===== config.mk =====
export PLATFORM = ihp-sg13g2
export DESIGN_NAME = z80_ld_ind_nn_a_seq
export DESIGN_NICKNAME = d
export VERILOG_FILES = /design/src/rtl/z80_ld_ind_nn_a_seq.sv
export SDC_FILE = /design/constraint.sdc
export NUM_CORES = 1
export LEC_CHECK = 0
export ABC_AREA = 0
export BUFFER_PORTS_ARGS = -buffer_cell sg13g2_buf_1
export CAP_MARGIN = 15
export CORE_MARGIN = 24
export CORE_UTILIZATION = 30
export DETAILED_ROUTE_END_ITERATION = 8
export HOLD_SLACK_MARGIN = 0.1
export PLACE_DENSITY_LB_ADDON = 0.3
export REMOVE_ABC_BUFFERS = 1
export SLEW_MARGIN = 15
export SYNTH_ARGS = -nofsm -noshare
export SYNTH_HDL_FRONTEND = slang
export SYNTH_SLANG_ARGS = --single-unit
export TNS_END_PERCENT = 100

===== constraint.sdc =====
create_clock -name clk -period 4.3 [get_ports clk]
set_input_delay 0.215 -clock clk [delete_from_list [all_inputs] [get_ports clk]]
set_output_delay 0.215 -clock clk [all_outputs]
set_load 0.01 [all_outputs]

===== src/rtl/z80_ld_ind_nn_a_seq.sv =====
// Bus-cycle sequencer for Z80 LD (nn),A: opcode fetch, two operand reads, one memory write,
// with wait states in every T2 and a Z80FI retirement record in the RETIRE cycle.
module z80_ld_ind_nn_a_seq (
    input  logic        clk,
    input  logic        reset,
    input  logic        start,
    input  logic [15:0] ip_in,
    input  logic [7:0]  reg_a_in,
    output logic [15:0] bus_addr,
    input  logic [7:0]  bus_din,
    output logic [7:0]  bus_dout,
    output logic        mreq_n,
    output logic        rd_n,
    output logic        wr_n,
    output logic        m1_n,
    input  logic        wait_n,
    output logic        busy,
    output logic        z80fi_valid,
    output logic [31:0] z80fi_insn,
    output logic [3:0]  z80fi_insn_len,
    output logic [15:0] z80fi_mem_waddr,
    output logic [7:0]  z80fi_mem_wdata,
    output logic [15:0] z80fi_reg_ip_out,
    output logic        illegal,
    output logic [3:0]  dbg_state
);

    typedef enum logic [3:0] {
        IDLE   = 4'd0,
        F_T1   = 4'd1,
        F_T2   = 4'd2,
        F_T3   = 4'd3,
        F_T4   = 4'd4,
        R_T1   = 4'd5,
        R_T2   = 4'd6,
        R_T3   = 4'd7,
        W_T1   = 4'd8,
        W_T2   = 4'd9,
        W_T3   = 4'd10,
        RETIRE = 4'd11
    } state_t;

    state_t      state, state_d;
    logic [15:0] ip, ip_d;
    logic [7:0]  a, a_d;
    logic [7:0]  opcode, op_d;
    logic [7:0]  nn_lo, lo_d;
    logic [7:0]  nn_hi, hi_d;
    logic        byte_sel, sel_d;
    logic        illegal_q, ill_d;

    logic [15:0] rd_addr_d;
    logic [15:0] addr_d;
    logic [7:0]  dout_d;
    logic        mreq_d, rd_d, wr_d, m1_d;

    // Handshake: start is a request qualified only while IDLE (busy=0); it is accepted on the
    // edge where start=1 and busy=0, and is never queued. Any other cycle drops it.
    always_comb begin
        state_d = state;
        ip_d    = ip;
        a_d     = a;
        op_d    = opcode;
        lo_d    = nn_lo;
        hi_d    = nn_hi;
        sel_d   = byte_sel;
        ill_d   = illegal_q;
        case (state)
            IDLE: begin
                if (start) begin
                    ip_d    = ip_in;
                    a_d     = reg_a_in;
                    op_d    = 8'h00;
                    lo_d    = 8'h00;
                    hi_d    = 8'h00;
                    sel_d   = 1'b0;
                    ill_d   = 1'b0;
                    state_d = F_T1;
                end
            end
            F_T1: state_d = F_T2;
            F_T2: begin
                if (wait_n) begin
                    op_d    = bus_din;
                    state_d = F_T3;
                end
            end
            F_T3: state_d = F_T4;
            F_T4: begin
                if (opcode == 8'h32) begin
                    sel_d   = 1'b0;
                    state_d = R_T1;
                end else begin
                    ill_d   = 1'b1;
                    state_d = RETIRE;
                end
            end
            R_T1: state_d = R_T2;
            R_T2: begin
                if (wait_n) begin
                    if (byte_sel) hi_d = bus_din;
                    else          lo_d = bus_din;
                    state_d = R_T3;
                end
            end
            R_T3: begin
                if (!byte_sel) begin
                    sel_d   = 1'b1;
                    state_d = R_T1;
                end else begin
                    state_d = W_T1;
                end
            end
            W_T1: state_d = W_T2;
            W_T2: if (wait_n) state_d = W_T3;
            W_T3: state_d = RETIRE;
            RETIRE: state_d = IDLE;
            default: state_d = IDLE;
        endcase
    end

    assign rd_addr_d = ip_d + 16'd1 + {15'd0, sel_d};

    // Bus outputs are decoded from the next state so they can be registered in step with it.
    always_comb begin
        addr_d = 16'h0000;
        dout_d = 8'h00;
        mreq_d = 1'b1;
        rd_d   = 1'b1;
        wr_d   = 1'b1;
        m1_d   = 1'b1;
        case (state_d)
            F_T1, F_T2: begin
                addr_d = ip_d;
                m1_d   = 1'b0;
                mreq_d = 1'b0;
                rd_d   = 1'b0;
            end
            F_T3, F_T4: addr_d = ip_d;
            R_T1, R_T2: begin
                addr_d = rd_addr_d;
                mreq_d = 1'b0;
                rd_d   = 1'b0;
            end
            R_T3: addr_d = rd_addr_d;
            W_T1, W_T3: begin
                addr_d = {hi_d, lo_d};
                dout_d = a_d;
                mreq_d = 1'b0;
            end
            W_T2: begin
                addr_d = {hi_d, lo_d};
                dout_d = a_d;
                mreq_d = 1'b0;
                wr_d   = 1'b0;
            end
            default: ;
        endcase
    end

    always_ff @(posedge clk) begin
        if (reset) begin
            state     <= IDLE;
            ip        <= 16'h0000;
            a         <= 8'h00;
            opcode    <= 8'h00;
            nn_lo     <= 8'h00;
            nn_hi     <= 8'h00;
            byte_sel  <= 1'b0;
            illegal_q <= 1'b0;
            bus_addr  <= 16'h0000;
            bus_dout  <= 8'h00;
            mreq_n    <= 1'b1;
            rd_n      <= 1'b1;
            wr_n      <= 1'b1;
            m1_n      <= 1'b1;
        end else begin
            state     <= state_d;
            ip        <= ip_d;
            a         <= a_d;
            opcode    <= op_d;
            nn_lo     <= lo_d;
            nn_hi     <= hi_d;
            byte_sel  <= sel_d;
            illegal_q <= ill_d;
            bus_addr  <= addr_d;
            bus_dout  <= dout_d;
            mreq_n    <= mreq_d;
            rd_n      <= rd_d;
            wr_n      <= wr_d;
            m1_n      <= m1_d;
        end
    end

    logic       retire;
    logic [3:0] insn_len;

    assign retire   = (state == RETIRE);
    assign insn_len = illegal_q ? 4'd1 : 4'd3;

    // The retirement record is driven only during RETIRE and reads as zero otherwise.
    assign busy             = (state != IDLE);
    assign z80fi_valid      = retire;
    assign illegal          = retire && illegal_q;
    assign z80fi_insn       = retire ? {8'h00, nn_hi, nn_lo, opcode} : 32'h0;
    assign z80fi_insn_len   = retire ? insn_len : 4'd0;
    assign z80fi_mem_waddr  = (retire && !illegal_q) ? {nn_hi, nn_lo} : 16'h0000;
    assign z80fi_mem_wdata  = (retire && !illegal_q) ? a : 8'h00;
    assign z80fi_reg_ip_out = retire ? (ip + {12'd0, insn_len}) : 16'h0000;
    assign dbg_state        = state;

endmodule


===== ihp-sg13g2_excerpts/config.mk =====
# Excerpt of ihp-sg13g2/config.mk
# A value set with ?= is a default, which the design's own settings replace.
export DONT_USE_CELLS += \
sg13g2_lgcp_1 \
sg13g2_sighold \
sg13g2_slgcp_1 \
sg13g2_dfrbp_2
export CORE_MARGIN ?= 17.5
export PLACE_DENSITY ?= 0.65
export MIN_ROUTING_LAYER    ?= Metal2
export MAX_ROUTING_LAYER    ?= Metal5

===== ihp-sg13g2_excerpts/tech.lef =====
# Excerpt of ihp-sg13g2/lef/sg13g2_tech.lef
LAYER Metal1
  TYPE ROUTING ;
  DIRECTION HORIZONTAL ;
  PITCH 0.42 ;
  WIDTH 0.16 ;
END Metal1
LAYER Metal2
  TYPE ROUTING ;
  DIRECTION VERTICAL ;
  PITCH 0.48 ;
  WIDTH 0.20 ;
END Metal2
LAYER Metal3
  TYPE ROUTING ;
  DIRECTION HORIZONTAL ;
  PITCH 0.42 ;
  WIDTH 0.20 ;
END Metal3
LAYER Metal4
  TYPE ROUTING ;
  DIRECTION VERTICAL ;
  PITCH 0.48 ;
  WIDTH 0.20 ;
END Metal4
LAYER Metal5
  TYPE ROUTING ;
  DIRECTION HORIZONTAL ;
  PITCH 0.42 ;
  WIDTH 0.20 ;
END Metal5
# Excerpt of ihp-sg13g2/lef/sg13g2_stdcell.lef
SITE CoreSite
  CLASS CORE ;
  SIZE 0.48 BY 3.78 ;
END CoreSite

===== ihp-sg13g2_excerpts/setRC.tcl =====
# Excerpt of ihp-sg13g2/setRC.tcl
# Resistance in kohm and capacitance in pF, per um of wire. Final timing uses extracted values instead.
set_layer_rc -layer Metal2 -resistance 2.53519E-03 -capacitance 1.69121E-04
set_layer_rc -layer Metal3 -resistance 1.54329E-03 -capacitance 1.82832E-04
set_layer_rc -layer Metal4 -resistance 6.31424E-04 -capacitance 1.66454E-04
set_layer_rc -layer Metal5 -resistance 6.84051E-04 -capacitance 8.57431E-05
set_wire_rc -signal -resistance 2.07259E-03 -capacitance 1.73072E-04
set_wire_rc -clock -resistance 2.48603E-03 -capacitance 1.44812E-04

===== ihp-sg13g2_excerpts/cells.lib =====
/* Parts of the Liberty data used for synthesis and timing (excerpt, values as in the source). It
   holds, for a selection of cell families, the type with the most instances after synthesis of run
   1. Some cells of the worst setup path after layout of run 1 are included. Some of that path's
   arcs have their delay table, in full. Everything else is left out. */
/* ihp-sg13g2/lib/sg13g2_stdcell_typ_1p20V_25C.lib */
library (sg13g2_stdcell_typ_1p20V_25C) {
  delay_model : table_lookup;
  capacitive_load_unit (1,pf);
  leakage_power_unit : "1pW";
  time_unit : "1ns";
  voltage_unit : "1V";
  nom_temperature : 25;
  nom_voltage : 1.2;
  operating_conditions (sg13g2_stdcell_typ_1p20V_25C) {
    process : 1;
    temperature : 25;
    voltage : 1.2;
  }
  lu_table_template (TIMING_DELAY_7x7ds1) {
    variable_1 : input_net_transition;
    variable_2 : total_output_net_capacitance;
  }
  cell (sg13g2_a21oi_1) {
    area : 9.072;
    cell_leakage_power : 114.477;
    pin (Y) {
      direction : "output";
      function : "!((A1*A2)+B1)";
    }
    pin (A1) {
      direction : "input";
      capacitance : 0.00301392;
    }
    pin (A2) {
      direction : "input";
      capacitance : 0.00304949;
    }
    pin (B1) {
      direction : "input";
      capacitance : 0.00287829;
    }
  }
  cell (sg13g2_and2_1) {
    area : 9.072;
    cell_leakage_power : 137.61;
    pin (X) {
      direction : "output";
      function : "(A*B)";
    }
    pin (A) {
      direction : "input";
      capacitance : 0.00254256;
    }
    pin (B) {
      direction : "input";
      capacitance : 0.00253612;
    }
  }
  cell (sg13g2_dfrbpq_1) {
    area : 48.9888;
    cell_leakage_power : 510.516;
    pin (Q) {
      direction : "output";
      function : "IQ";
    }
    pin (CLK) {
      direction : "input";
      capacitance : 0.00276968;
    }
    pin (D) {
      direction : "input";
      capacitance : 0.00141962;
    }
    pin (RESET_B) {
      direction : "input";
      capacitance : 0.00508666;
    }
    ff (IQ,IQN) {
      clear : "RESET_B'";
      clocked_on : "CLK";
      next_state : "D";
    }
  }
  cell (sg13g2_inv_1) {
    area : 5.4432;
    pin (Y) {
      direction : "output";
      function : "!(A)";
      timing () {
        related_pin : "A";
        timing_sense : negative_unate;
        timing_type : combinational;
        cell_rise (TIMING_DELAY_7x7ds1) {
          index_1 ("0.0186, 0.0966, 0.174, 0.3294, 0.6408, 1.263, 2.5074");
          index_2 ("0.001, 0.0234, 0.039, 0.0648, 0.108, 0.18, 0.3");
          values ( \
            "0.0205647, 0.0848969, 0.128137, 0.199515, 0.318905, 0.518173, 0.849492", \
            "0.0398334, 0.127379, 0.172342, 0.243951, 0.363448, 0.563548, 0.894211", \
            "0.0494593, 0.16103, 0.211237, 0.285953, 0.405855, 0.604919, 0.93662", \
            "0.06145, 0.213087, 0.276414, 0.363301, 0.491278, 0.693125, 1.02497", \
            "0.0755205, 0.288689, 0.374069, 0.487653, 0.64212, 0.86334, 1.20383", \
            "0.0904964, 0.386189, 0.508826, 0.663145, 0.869187, 1.1435, 1.52963", \
            "0.103076, 0.507299, 0.680755, 0.904929, 1.19043, 1.56201, 2.05537" \
          );
        }
      }
    }
    pin (A) {
      direction : "input";
      capacitance : 0.00286745;
    }
  }
  cell (sg13g2_nand2_1) {
    area : 7.2576;
    cell_leakage_power : 81.2456;
    pin (Y) {
      direction : "output";
      function : "!(A*B)";
    }
    pin (A) {
      direction : "input";
      capacitance : 0.00288593;
    }
    pin (B) {
      direction : "input";
      capacitance : 0.00297812;
    }
  }
  cell (sg13g2_nand2b_1) {
    area : 9.072;
    pin (Y) {
      direction : "output";
      function : "!(!A_N*B)";
      timing () {
        related_pin : "A_N";
        timing_sense : positive_unate;
        timing_type : combinational;
        cell_fall (TIMING_DELAY_7x7ds1) {
          index_1 ("0.0186, 0.0966, 0.174, 0.3294, 0.6408, 1.263, 2.5074");
          index_2 ("0.001, 0.0234, 0.039, 0.0648, 0.108, 0.18, 0.3");
          values ( \
            "0.0626503, 0.158686, 0.222765, 0.32854, 0.505194, 0.799829, 1.29049", \
            "0.0948581, 0.191487, 0.25572, 0.361616, 0.538731, 0.83314, 1.32399", \
            "0.11484, 0.211766, 0.276001, 0.381948, 0.558875, 0.853438, 1.34449", \
            "0.142651, 0.240671, 0.305152, 0.411212, 0.588038, 0.882696, 1.37386", \
            "0.179495, 0.280579, 0.34457, 0.450354, 0.627321, 0.922105, 1.41301", \
            "0.224471, 0.333789, 0.397423, 0.502937, 0.67897, 0.973889, 1.46451", \
            "0.27708, 0.403655, 0.467955, 0.573956, 0.750569, 1.04411, 1.53455" \
          );
        }
      }
    }
    pin (A_N) {
      direction : "input";
      capacitance : 0.00224218;
    }
    pin (B) {
      direction : "input";
      capacitance : 0.00302537;
    }
  }
  cell (sg13g2_nor2_1) {
    area : 7.2576;
    cell_leakage_power : 82.9235;
    pin (Y) {
      direction : "output";
      function : "!(A+B)";
    }
    pin (A) {
      direction : "input";
      capacitance : 0.00304068;
    }
    pin (B) {
      direction : "input";
      capacitance : 0.00291906;
    }
  }
}

# After elaboration in Yosys (flattened, before gate mapping)
# Index checks and enable logic that the tools add are counted.
# totals
reg_bits,82
input_bits,36
output_inout_bits,111
elab_cells,98
# op_classes
add_sub_neg,3
n_eq_ne,25
muxes,39
n_bitwise,1
reduce_logical,16
# op_table
cell,n
2-to-1 mux 8 bit,11
2-to-1 mux 16 bit,4
one-hot mux 16 bit (3 select lines),1
one-hot mux 8 bit (2 select lines),3
one-hot mux 4 bit (11 select lines),1
== test 4 x 3 -> 1 bit (second input constant),8
== test 4 bit (second input constant),7
2-to-1 mux 24 bit,1
2-to-1 mux 4 bit,6
adder 16 x 1 -> 16 bit,1
adder 16 x 1 -> 16 bit (second input constant),1
adder 16 x 2 -> 16 bit,1
== test 4 x 2 -> 1 bit (second input constant),4
== test 4 x 1 -> 1 bit (second input constant),2
== test 8 x 6 -> 1 bit (second input constant),1
2-to-1 mux 1 bit,8
OR reduction 4 bit,2
OR reduction 7 bit,1
inequality test 2 bit (second input constant),3
AND reduction 3 bit,2
OR reduction 3 bit,2
logical NOT 4 bit,1
2-to-1 mux 2 bit,2
nonzero test 2 bit,2
other kinds (7),9

# Logic depth before layout (Yosys ltp)
# Gate-level depths: netlist of run 1.
# depth
ltp_word,7
mapped_depth,11
mapped_depth_nobuf,8

# Least setup slack after synthesis of run 1
# Ideal clock, no wire load.
# synth_timing
path_kind,register to register
startpoint,register state[3] (netlist: dbg_state[3])
endpoint,register bus_addr[9]
setup_time_ps,138
arrival_time_ps,1522
t_required_ps,4162
setup_slack_ps,2640
stages_incl_launch_ff,11
n_path_buf,3
synth_period_minus_slack_ps,1660
path_cell_list,dfrbpq_1 > buf_16 > nor4_2 > nand3_1 > and3_1 > buf_4 > a221oi_1 > buf_4 > nand3_1 > nand2b_1 > a221oi_1
# synth_via
elab_chain_cells,5
word_cells_on_any_way,35
classes_between,add/sub (2); eq/ne (20); mux (9); reduce/logical (4)
# synth_lines
element,line,rtl
from (decl),43,"state_t state, state_d;"
from (signal assigned),178,state <= state_d;
"logical NOT 4 bit, or another cell as far along",68,case (state)
2-to-1 mux 16 bit / one-hot mux 4 bit (11 select lines) (equally long branches),68,
"adder 16 x 1 -> 16 bit, or another cell as far along (2 in series)",122,"assign rd_addr_d = ip_d + 16'd1 + {15'd0, sel_d};"
one-hot mux 16 bit (3 select lines) *,132,case (state_d)
to (signal assigned),186,bus_addr <= addr_d;
to (decl),9,"output logic [15:0] bus_addr,"
# Mark *: on every way between the ends. The rest lies on a longest branch, timed or not.
# A chain may end at the register's enable or synchronous reset.

# Worst setup path in the final report of run 1
# layout_timing
startpoint,register state[1] (netlist: dbg_state[1])
endpoint,output z80fi_insn[17]
# layout_via
elab_chain_cells,2
# layout_lines
element,line,rtl
== test 4 bit,198,assign retire = (state == RETIRE);
2-to-1 mux 24 bit,205,"assign z80fi_insn = retire ? {8'h00, nn_hi, nn_lo, opcode} : 32'h0;"
to (decl),19,"output logic [31:0] z80fi_insn,"
# Every way passes these cells.

# Use of the excerpt's cells after synthesis of run 1
# synth_cells_by_type
cell,n,total_area_um2
and2_1,98,889.1
dfrbpq_1,82,4017.1
nand2_1,77,558.8
nor2_1,51,370.1
a21oi_1,40,362.9
inv_1,12,65.3
nand2b_1,8,72.6
types not in the excerpt (30),237,2621.0
all cells,605,8956.9

# Slew, load and delay along the final worst setup path of run 1
# Loads are pin plus wire capacitance. Wire resistance can move a delay away from a plain table lookup.
# layout_launch
path_kind,register to output
launch_clock_arrival_ns,0.2900
# layout_arcs
cell,arc,edges,input_wire_delay_ns,in_slew_ns,fanout,load_pF,cell_delay_ns,t_out_ns
dfrbpq_1,CLK->Q,rise->rise,0.0000,0.0299,7,0.0346,0.2580,0.5480
buf_1,A->X,rise->rise,0.0000,0.1456,8,0.0353,0.1960,0.7440
nand2_1,B->Y,rise->fall,0.0004,0.1498,5,0.0215,0.1763,0.9208
nand2b_1,A_N->Y,fall->fall,0.0003,0.1459,3,0.0126,0.1575,1.0786
buf_1,A->X,fall->fall,0.0001,0.0991,8,0.0490,0.1993,1.2779
inv_1,A->Y,fall->rise,0.0006,0.1561,5,0.0268,0.1638,1.4423
buf_1,A->X,rise->rise,0.0002,0.1332,7,0.0360,0.1938,1.6362
buf_1,A->X,rise->rise,0.0015,0.1525,6,0.0262,0.1723,1.8101
buf_1,A->X,rise->rise,0.0005,0.1133,8,0.0345,0.1845,1.9950
and2_1,B->X,rise->rise,0.0005,0.1463,1,0.0033,0.1224,2.1180
buf_1,A->X,rise->rise,0.0000,0.0299,1,0.0180,0.1043,2.2223
# layout_path_end
arrival_time_ns,2.2227
t_required_ns,4.0850
setup_slack_ns,1.8623

==> key figures, run 1 <==
Worst setup path
  • CP Data Arrival Time: about 2200 ps
  • Setup crit end kind: primary output
  • Reg2reg end: bus_addr[9]
  • Register-to-register setup slack: 2080 ps
  • Critical Path, Cell by Cell: buf_1, nand2_1, nand2b_1, buf_1, inv_1, buf_1, buf_1, buf_1, and2_1, buf_1
  • Top Family by Delay on Critical Path: buffers and inverters
  • Worst path slowest cell: dfrbpq_1
  • WP data required: ~4100 ps
  • Critical Path Most Common Cell: buf_1
  • CP bufs+invs: 7
  • Startpoint Class: flop
  • Worst R2R Path Depth: 9
  • CP Class: reg2out
  • R2R Path Start: dbg_state[0]
  • Critical path peak fanout: 8
  • Max incr delay on CP: between 200 and 300 ps

Die
  • Tapcell Cnt: 0
  • Die height: approximately 220 um
  • Core outline area: 29,300 um2
  • Num rows: 45
  • Die Area: 48,800 um2
  • Die Width: around 220 um
  • Ports: roughly 150
  • Starting Density: 0.306

Cells and area
  • FILL cells: approximately 1.9k
  • Footprint of the multi-input gates: about 4300 um2
  • Share of layout cells above drive strength 1: 0.0292
  • # diodes: 0
  • Commonest non-fill, non-tap cells in the layout: 181 x buf_1, 98 x and2_1, 82 x dfrbpq_1, 82 x tiehi, 77 x nand2_1
  • Commonest non-fill, non-tap cell in the layout: buf_1
  • Syn-to-layout area delta: 26.1%
  • Layout Nets: ~900
  • Reg area: 4020 um2
  • Final non-filler cell total: 856

Global route
  • Grt Metal3 use: 0.116
  • Metal4 usage: 0
  • Grt peak-use layer: Metal2
  • Largest net degree at the start of global routing: 17
  • Number of global-route vias before repair: 4,922
  • Remaining Overflow, GRT: 0
  • Metal2 Usage GRT: 0.143
  • Overall Global Routing Usage: 0.0641
  • Initial antenna violation count: 0
  • First-pass GRT wire length: 34.4 mm

Route
  • Routed Metal2 length: 11.2 mm
  • TritonRoute pass-1 iters: 4
  • DR WL Metal3: ~12 mm
  • Vias/cell: between 5 and 6
  • Metal4 wire length: 361 um
  • DRC: 0
  • Vias: ~4.6k
  • Initial DRC count: roughly 200
  • Post-DRT Antenna Nets: 0
  • Wirelength per Cell: roughly 27 um
  • Detailed Route WL: roughly 23 mm

Place
  • Number of port buffers: 136
  • Placed cell count: 818
  • Dpl hpwl: approximately 20 mm
  • RePlAce Congestion: 0.575

Min path
  • Hold Crit Depth: 3
  • Worst min path class: in2reg
  • Worst hold start: reg_a_in[2]
  • Hold path endpoint: a[2]

Pwr
  • Int Power: between 1.5 and 2 mW
  • Power Total: around 2.1 mW
  • Clk network pwr share: 0.395
  • Max VDD drop: about 3.4 mV
  • Net Sw Frac: 0.189
  • PwrDens: between 150 and 200 nW/um2
  • Seq pwr share: 0.517
  • Combinational power share: 0.087
  • Leakage power: ~1200 nW
  • Sw Pwr: roughly 400 uW

Timing
  • Layout Skew: 15.1 ps
  • Fin. max-slew vios: 0
  • Setup TNS: 0 ps
  • Worst hold margin: approximately 120 ps
  • Highest clock rate: 410 MHz
  • Min cycle time layout: ~2400 ps
  • Final Setup Violations: 0
  • RSZ-0062 raised after global routing: false
  • Post-route clock period utilization: 0.567
  • Max-fanout violation count: 1
  • Worst-Margin Slew: 648 ps
  • Max_slew headroom: 0.742
  • Final Hold Fails: 0

CTS
  • Post-CTS Resized: 0
  • CTS Buffer Depth: 2
  • H-tree depth: 4
  • Post-CTS setup buffers: 0
  • Num CTS Buffers: 17
  • Worst skew pair latency: 300 ps
  • CTS tree: done
  • Num Clock Sinks: between 80 and 90
  • Root Driver: buf_8
  • Reg clk slew, reported paths: ~30 ps

Synth
  • Yosys reg bits: between 80 and 90
  • Leading area contributor after synthesis: dfrbpq_1
  • Seq/Total Area, Yosys: 0.448
  • Syn avg cell area: approximately 15 um2
  • Cell Area, Synth: ~9000 um2
  • Ys Warns: 1
  • Synthesized instance count: just over 600
  • Synth top area share: 0.448
  • Synth Flop Type: dfrbpq_1
  • Yosys cell types: 37
  • Synth top area cells: dfrbpq_1 45%, and2_1 9.9%, nand2_1 6.2%, nor2_1 4.1%, a21oi_1 4.1%

Run status
  • Failing checks: fanout limit
  • Status: finished, violations left

Job
  • MaxCap Viol Count: 0
[tightest hold or removal path: cells and delay by family]
kind            cells  cell delay, ps
compound gates      1              70
buf+inv             1              50
simple gates        1              30
[power groups by stage]
stage	Clock, mW	Combinational [mW]	Sequential [mW]
detailed placement	0	0.178	1.10
global placement	0	0.178	1.10
CTS	0.846	0.183	1.09
global route	0.881	0.206	1.09
finish	0.830	0.183	1.09
floorplan	0	0.107	1.10
[layer usage]
| metal | part of all wire | vias to the layer above |
|---|---|---|
| Metal1 | - | 2472 |
| Metal2 | 0.48 | 2069 |
| Metal5 | 0.000086 | - |
| Metal4 | 0.015 | 2 |
| Metal3 | 0.51 | 58 |
[registers in the layout, summed over array words and instances, names as in the netlist]
| name | flops |
|---|---|
| opcode | 8 |
| wr_n | 1 |
| bus_dout | 8 |
| mreq_n | 1 |
| m1_n | 1 |
| bus_addr | 16 |
| byte_sel | 1 |
| a | 8 |
| nn_hi | 8 |
| nn_lo | 8 |
| dbg_state | 4 |
| ip | 16 |
| rd_n | 1 |
| illegal_q | 1 |
[worst max-delay path by stage]
| stage | to | start | slack (ps) | cells after the start |
|---|---|---|---|---|
| finish | z80fi_insn[17] | dbg_state[1] | 1860 | 10 |
| global route | z80fi_insn[14] | dbg_state[1] | 1630 | 10 |
| CTS | z80fi_insn[14] | dbg_state[1] | 1830 | 10 |
| detailed placement | bus_addr[9] | dbg_state[0] | 2090 | 9 |
| global placement | z80fi_insn[14] | dbg_state[1] | 2140 | 10 |
| floorplan | bus_addr[9] | dbg_state[0] | 2300 | 7 |
[through the flow]
stage | worst slack, ps | area (um2) | util
5_1_grt | 1630 | 11300 | 0.385
2_1_floorplan | 2300 | 9040 | -
3_3_place_gp | 2140 | 10400 | 0.353
3_5_place_dp | 2090 | 10400 | 0.353
6_report | 1860 | 11300 | 0.385
4_1_cts | 1830 | 11300 | 0.385
[layout make-up]
cell class	instances	share of cell area
tie	92	0.0591
multi-input combinational	450	0.379
clock inverter	14	0.00674
sequential	82	0.356
clock buffer	17	0.0663
timing repair buffer	188	0.126
inverter	13	0.00674
[what timing repair did]
item,in CTS,in global routing
hold buffers,7,0
endpoints found under the hold margin,7,0
endpoints found under the setup margin,0,0
[cells by family after synthesis]
group | after synthesis | synth area share
AOI/OAI and AO/OA | 125 | 0.143
buffers and inverters | 71 | 0.0717
other | 2 | 0.00162
and+or+nand+nor | 298 | 0.287
DFF | 82 | 0.448
muxes | 11 | 0.0223
xor gates and xnor gates | 16 | 0.0259
[synthesized netlist by cell type, types with 11 or more instances]
cell	number
and2_1	98
nor2_1	51
o21ai_1	39
a21oi_1	40
buf_1	40
nand2_1	77
a22oi_1	22
inv_1	12
mux2_1	11
nand3_1	18
a21o_1	12
dfrbpq_1	82
(Power assumes the default switching activity.)
==> inputs of run 2 (changes only) <==
ABC_AREA = 1   (was 0)
clock period = 2.31 ns   (was 4.3 ns; I/O delays follow)
==> run 2 against run 1 <==
Synthesized area down 8.1%. Largest power group unchanged. Via count fell by 3.7%. Critical path depth is 9 higher. Largest cell class is now flip-flops and latches. Clock skew is 5.6 ps higher. The run still ends with fanout limit unresolved. Combinational power grew to 3.5 times the previous value.
==> key figures, run 2 <==
Run status
  • Status: finished, violations left
  • Failing checks: fanout limit

Route
  • Post-DRT Antenna Nets: 0
  • DRC: 0
  • Vias/cell: around 4.8
  • Vias: approximately 4.4k
  • Initial DRC count: 120
  • Detailed Route WL: a little over 20 mm
  • Wirelength per Cell: 22.6 um
  • TritonRoute pass-1 iters: 4

Pwr
  • Int Power: ~3.4 mW
  • Clk network pwr share: 0.357
  • Sw Pwr: approximately 920 uW
  • Leakage power: approximately 1000 nW
  • Seq pwr share: 0.496
  • PwrDens: between 300 and 400 nW/um2
  • Net Sw Frac: 0.213
  • Max VDD drop: around 6.4 mV
  • Power Total: approximately 4.3 mW
  • Combinational power share: 0.148

Cells and area
  • # diodes: 0
  • Final Cell Area: approximately 11,000 um2
  • Footprint of the multi-input gates: approximately 3400 um2
  • Commonest non-fill, non-tap cells in the layout: 181 x buf_1, 138 x nor2_1, 111 x inv_1
  • Reg area: 4020 um2
  • FILL cells: ~1.8k
  • Layout Nets: around 940
  • Top flop regs: bus_addr (16), ip (16)
  • Share of layout cells above drive strength 1: 0.0481
  • Syn-to-layout area delta: 36.6%
  • Commonest non-fill, non-tap cell in the layout: buf_1

Synth
  • Syn avg cell area: ~13 um2
  • Cell Area, Synth: just over 8000 um2
  • Synth top area cells: dfrbpq_1 49%, nor2_1 13%, inv_1 6.4%, nand2_1 5.9%, a22oi_1 4.0%
  • Leading area contributor after synthesis: dfrbpq_1
  • Yosys reg bits: 82
  • Synth top cells by count: 144 x nor2_1, 97 x inv_1, 82 x dfrbpq_1, 67 x nand2_1, 32 x buf_1
  • Synth Flop Type: dfrbpq_1
  • Yosys cell types: 29
  • Synth top area share: 0.488
  • Ys Warns: 1
  • Synthesized instance count: slightly above 600
  • Most common cell in the netlist: nor2_1
  • Seq/Total Area, Yosys: 0.488

Die
  • Num rows: 43
  • Die Width: approximately 210 um
  • Core outline area: 26,900 um2
  • Starting Density: 0.306
  • Ports: between 100 and 150
  • Tapcell Cnt: 0
  • Die Area: roughly 46,000 um2
  • Die height: approximately 210 um

CTS
  • Reg clk slew, reported paths: about 30 ps
  • CTS Buffer Depth: 2
  • H-tree depth: 4
  • CTS tree: done
  • Root Driver: buf_8
  • Num Clock Sinks: 82
  • Worst skew pair latency: ~310 ps
  • Num CTS Buffers: 17

Timing
  • Post-route clock period utilization: 0.923
  • Layout Skew: 20.8 ps
  • Final Setup Violations: 0
  • Highest clock rate: about 470 MHz
  • Fin. max-slew vios: 0
  • Max-fanout violation count: 1
  • Worst hold margin: 112 ps
  • Final Hold Fails: 0
  • Worst-Margin Slew: around 440 ps
  • Max_slew headroom: 0.826
  • Min cycle time layout: ~2100 ps
  • RSZ-0062 raised after global routing: true

Global route
  • Overall Global Routing Usage: 0.0621
  • Grt peak-use layer: Metal2
  • Largest net degree at the start of global routing: 17
  • Remaining Overflow, GRT: 0
  • Number of global-route vias before repair: 4,625
  • First-pass GRT wire length: ~31 mm
  • Metal2 Usage GRT: 0.147
  • Grt Metal3 use: 0.105
  • Metal4 usage: 0
  • Initial antenna violation count: 0

Worst setup path
  • Critical Path, Cell by Cell: xnor2_1, and2_1, a21oi_1, nor2_2, nand2_2, nor2_2, nand2_2, nor2_2, nand2_2, nor2_2, nand2_2, nor2_2, nand2_1, nor2_2, nand2_2, nor2_1, nor2_1, nor3_1, buf_2
  • Max incr delay on CP: 200 ps
  • Critical path peak fanout: 3
  • Startpoint Class: flop
  • CP Class: reg2out
  • Critical Path Most Common Cell: nor2_2
  • CP bufs+invs: 1
  • CP Data Arrival Time: between 2000 and 2500 ps
  • WP data required: roughly 2200 ps
  • Setup crit end kind: primary output
  • Worst path slowest cell: dfrbpq_1
  • Top Family by Delay on Critical Path: simple AND/OR/NAND/NOR gates

Place
  • Number of port buffers: around 140
  • RePlAce Congestion: between 0.5 and 0.6
  • Post-DP Area: 9940 um2
  • Dpl hpwl: around 17 mm

Min path
  • Worst min path class: in2reg

Job
  • MaxCap Viol Count: 0
run 2: cell count changes after synthesis, moves of 10 or more:
cell | previous run | this run
a21o_1 | 12 | 2
nor2_1 | 51 | 144
inv_1 | 12 | 97
mux2_1 | 11 | 0
and2_1 | 98 | 5
nand2_1 | 77 | 67
nor2b_1 | 5 | 24
run 2: final timing paths:
path / from / to / slack, ps / cells after the start
max: ip[1] / z80fi_reg_ip_out[15] / 180 / 19
min: ip_in[14] / ip[14] / 110 / 3
max reg2reg: dbg_state[1] / bus_addr[15] / 250 / 16
min reg2reg: illegal_q / illegal_q / 330 / 2
run 2: per-stage QoR:
stage / utilization / TNS (ps) / setup WS, ps / std cells
after floorplan: - / -3070 / -564 / 673
after global placement: 0.369 / 0 / 116 / 853
after detailed placement: 0.369 / 0 / 92.1 / 853
after CTS: 0.416 / 0 / 9.38 / 909
after global routing: 0.418 / -14.1 / -14.1 / 914
final: 0.418 / 0 / 177 / 914
run 2: worst min-delay path, cell delays in order:
cell and delay, ps:
buf_1 60, o21ai_1 150, nor2_1 50
run 2: timing repair:
item                                   in CTS  in global routing
endpoints found under the hold margin      30                  0
hold buffers                               24                  0
setup endpoints to repair                   3                  7
setup buffers                               1                  5
resized for setup                           7                  7
pin swaps                                   1                  3
run 2: final cells by class:
| cell class | count | area share |
|---|---|---|
| inverters | 97 | 0.0469 |
| repair buffers | 210 | 0.157 |
| clock inverters | 14 | 0.00677 |
| clock buffers | 17 | 0.0666 |
| multi-input cells | 402 | 0.306 |
| flip-flops and latches | 82 | 0.357 |
| tie cells | 92 | 0.0593 |
run 2: layer usage:
layer	vias to the layer above	wire length, um
Metal2	1884	10400
Metal3	61	9880
Metal1	2487	-
Metal4	0	326
Metal5	-	0
run 2: logic make-up after synthesis:
family | count (synthesis) | synth area share
and+or+nand+nor | 305 | 0.297
buffers and inverters | 133 | 0.0974
xor gates and xnor gates | 2 | 0.00353
DFF | 82 | 0.488
other | 2 | 0.00176
AOI/OAI and AO/OA | 95 | 0.113
run 2: power groups by stage:
| stage | logic [mW] | registers (mW) | clock network (mW) |
|---|---|---|---|
| 3_5_place_dp | 0.600 | 2.16 | 0 |
| 2_1_floorplan | 0.387 | 2.16 | 0 |
| 4_1_cts | 0.636 | 2.14 | 1.58 |
| 5_1_grt | 0.731 | 2.15 | 1.64 |
| 3_3_place_gp | 0.601 | 2.16 | 0 |
| 6_report | 0.638 | 2.14 | 1.54 |
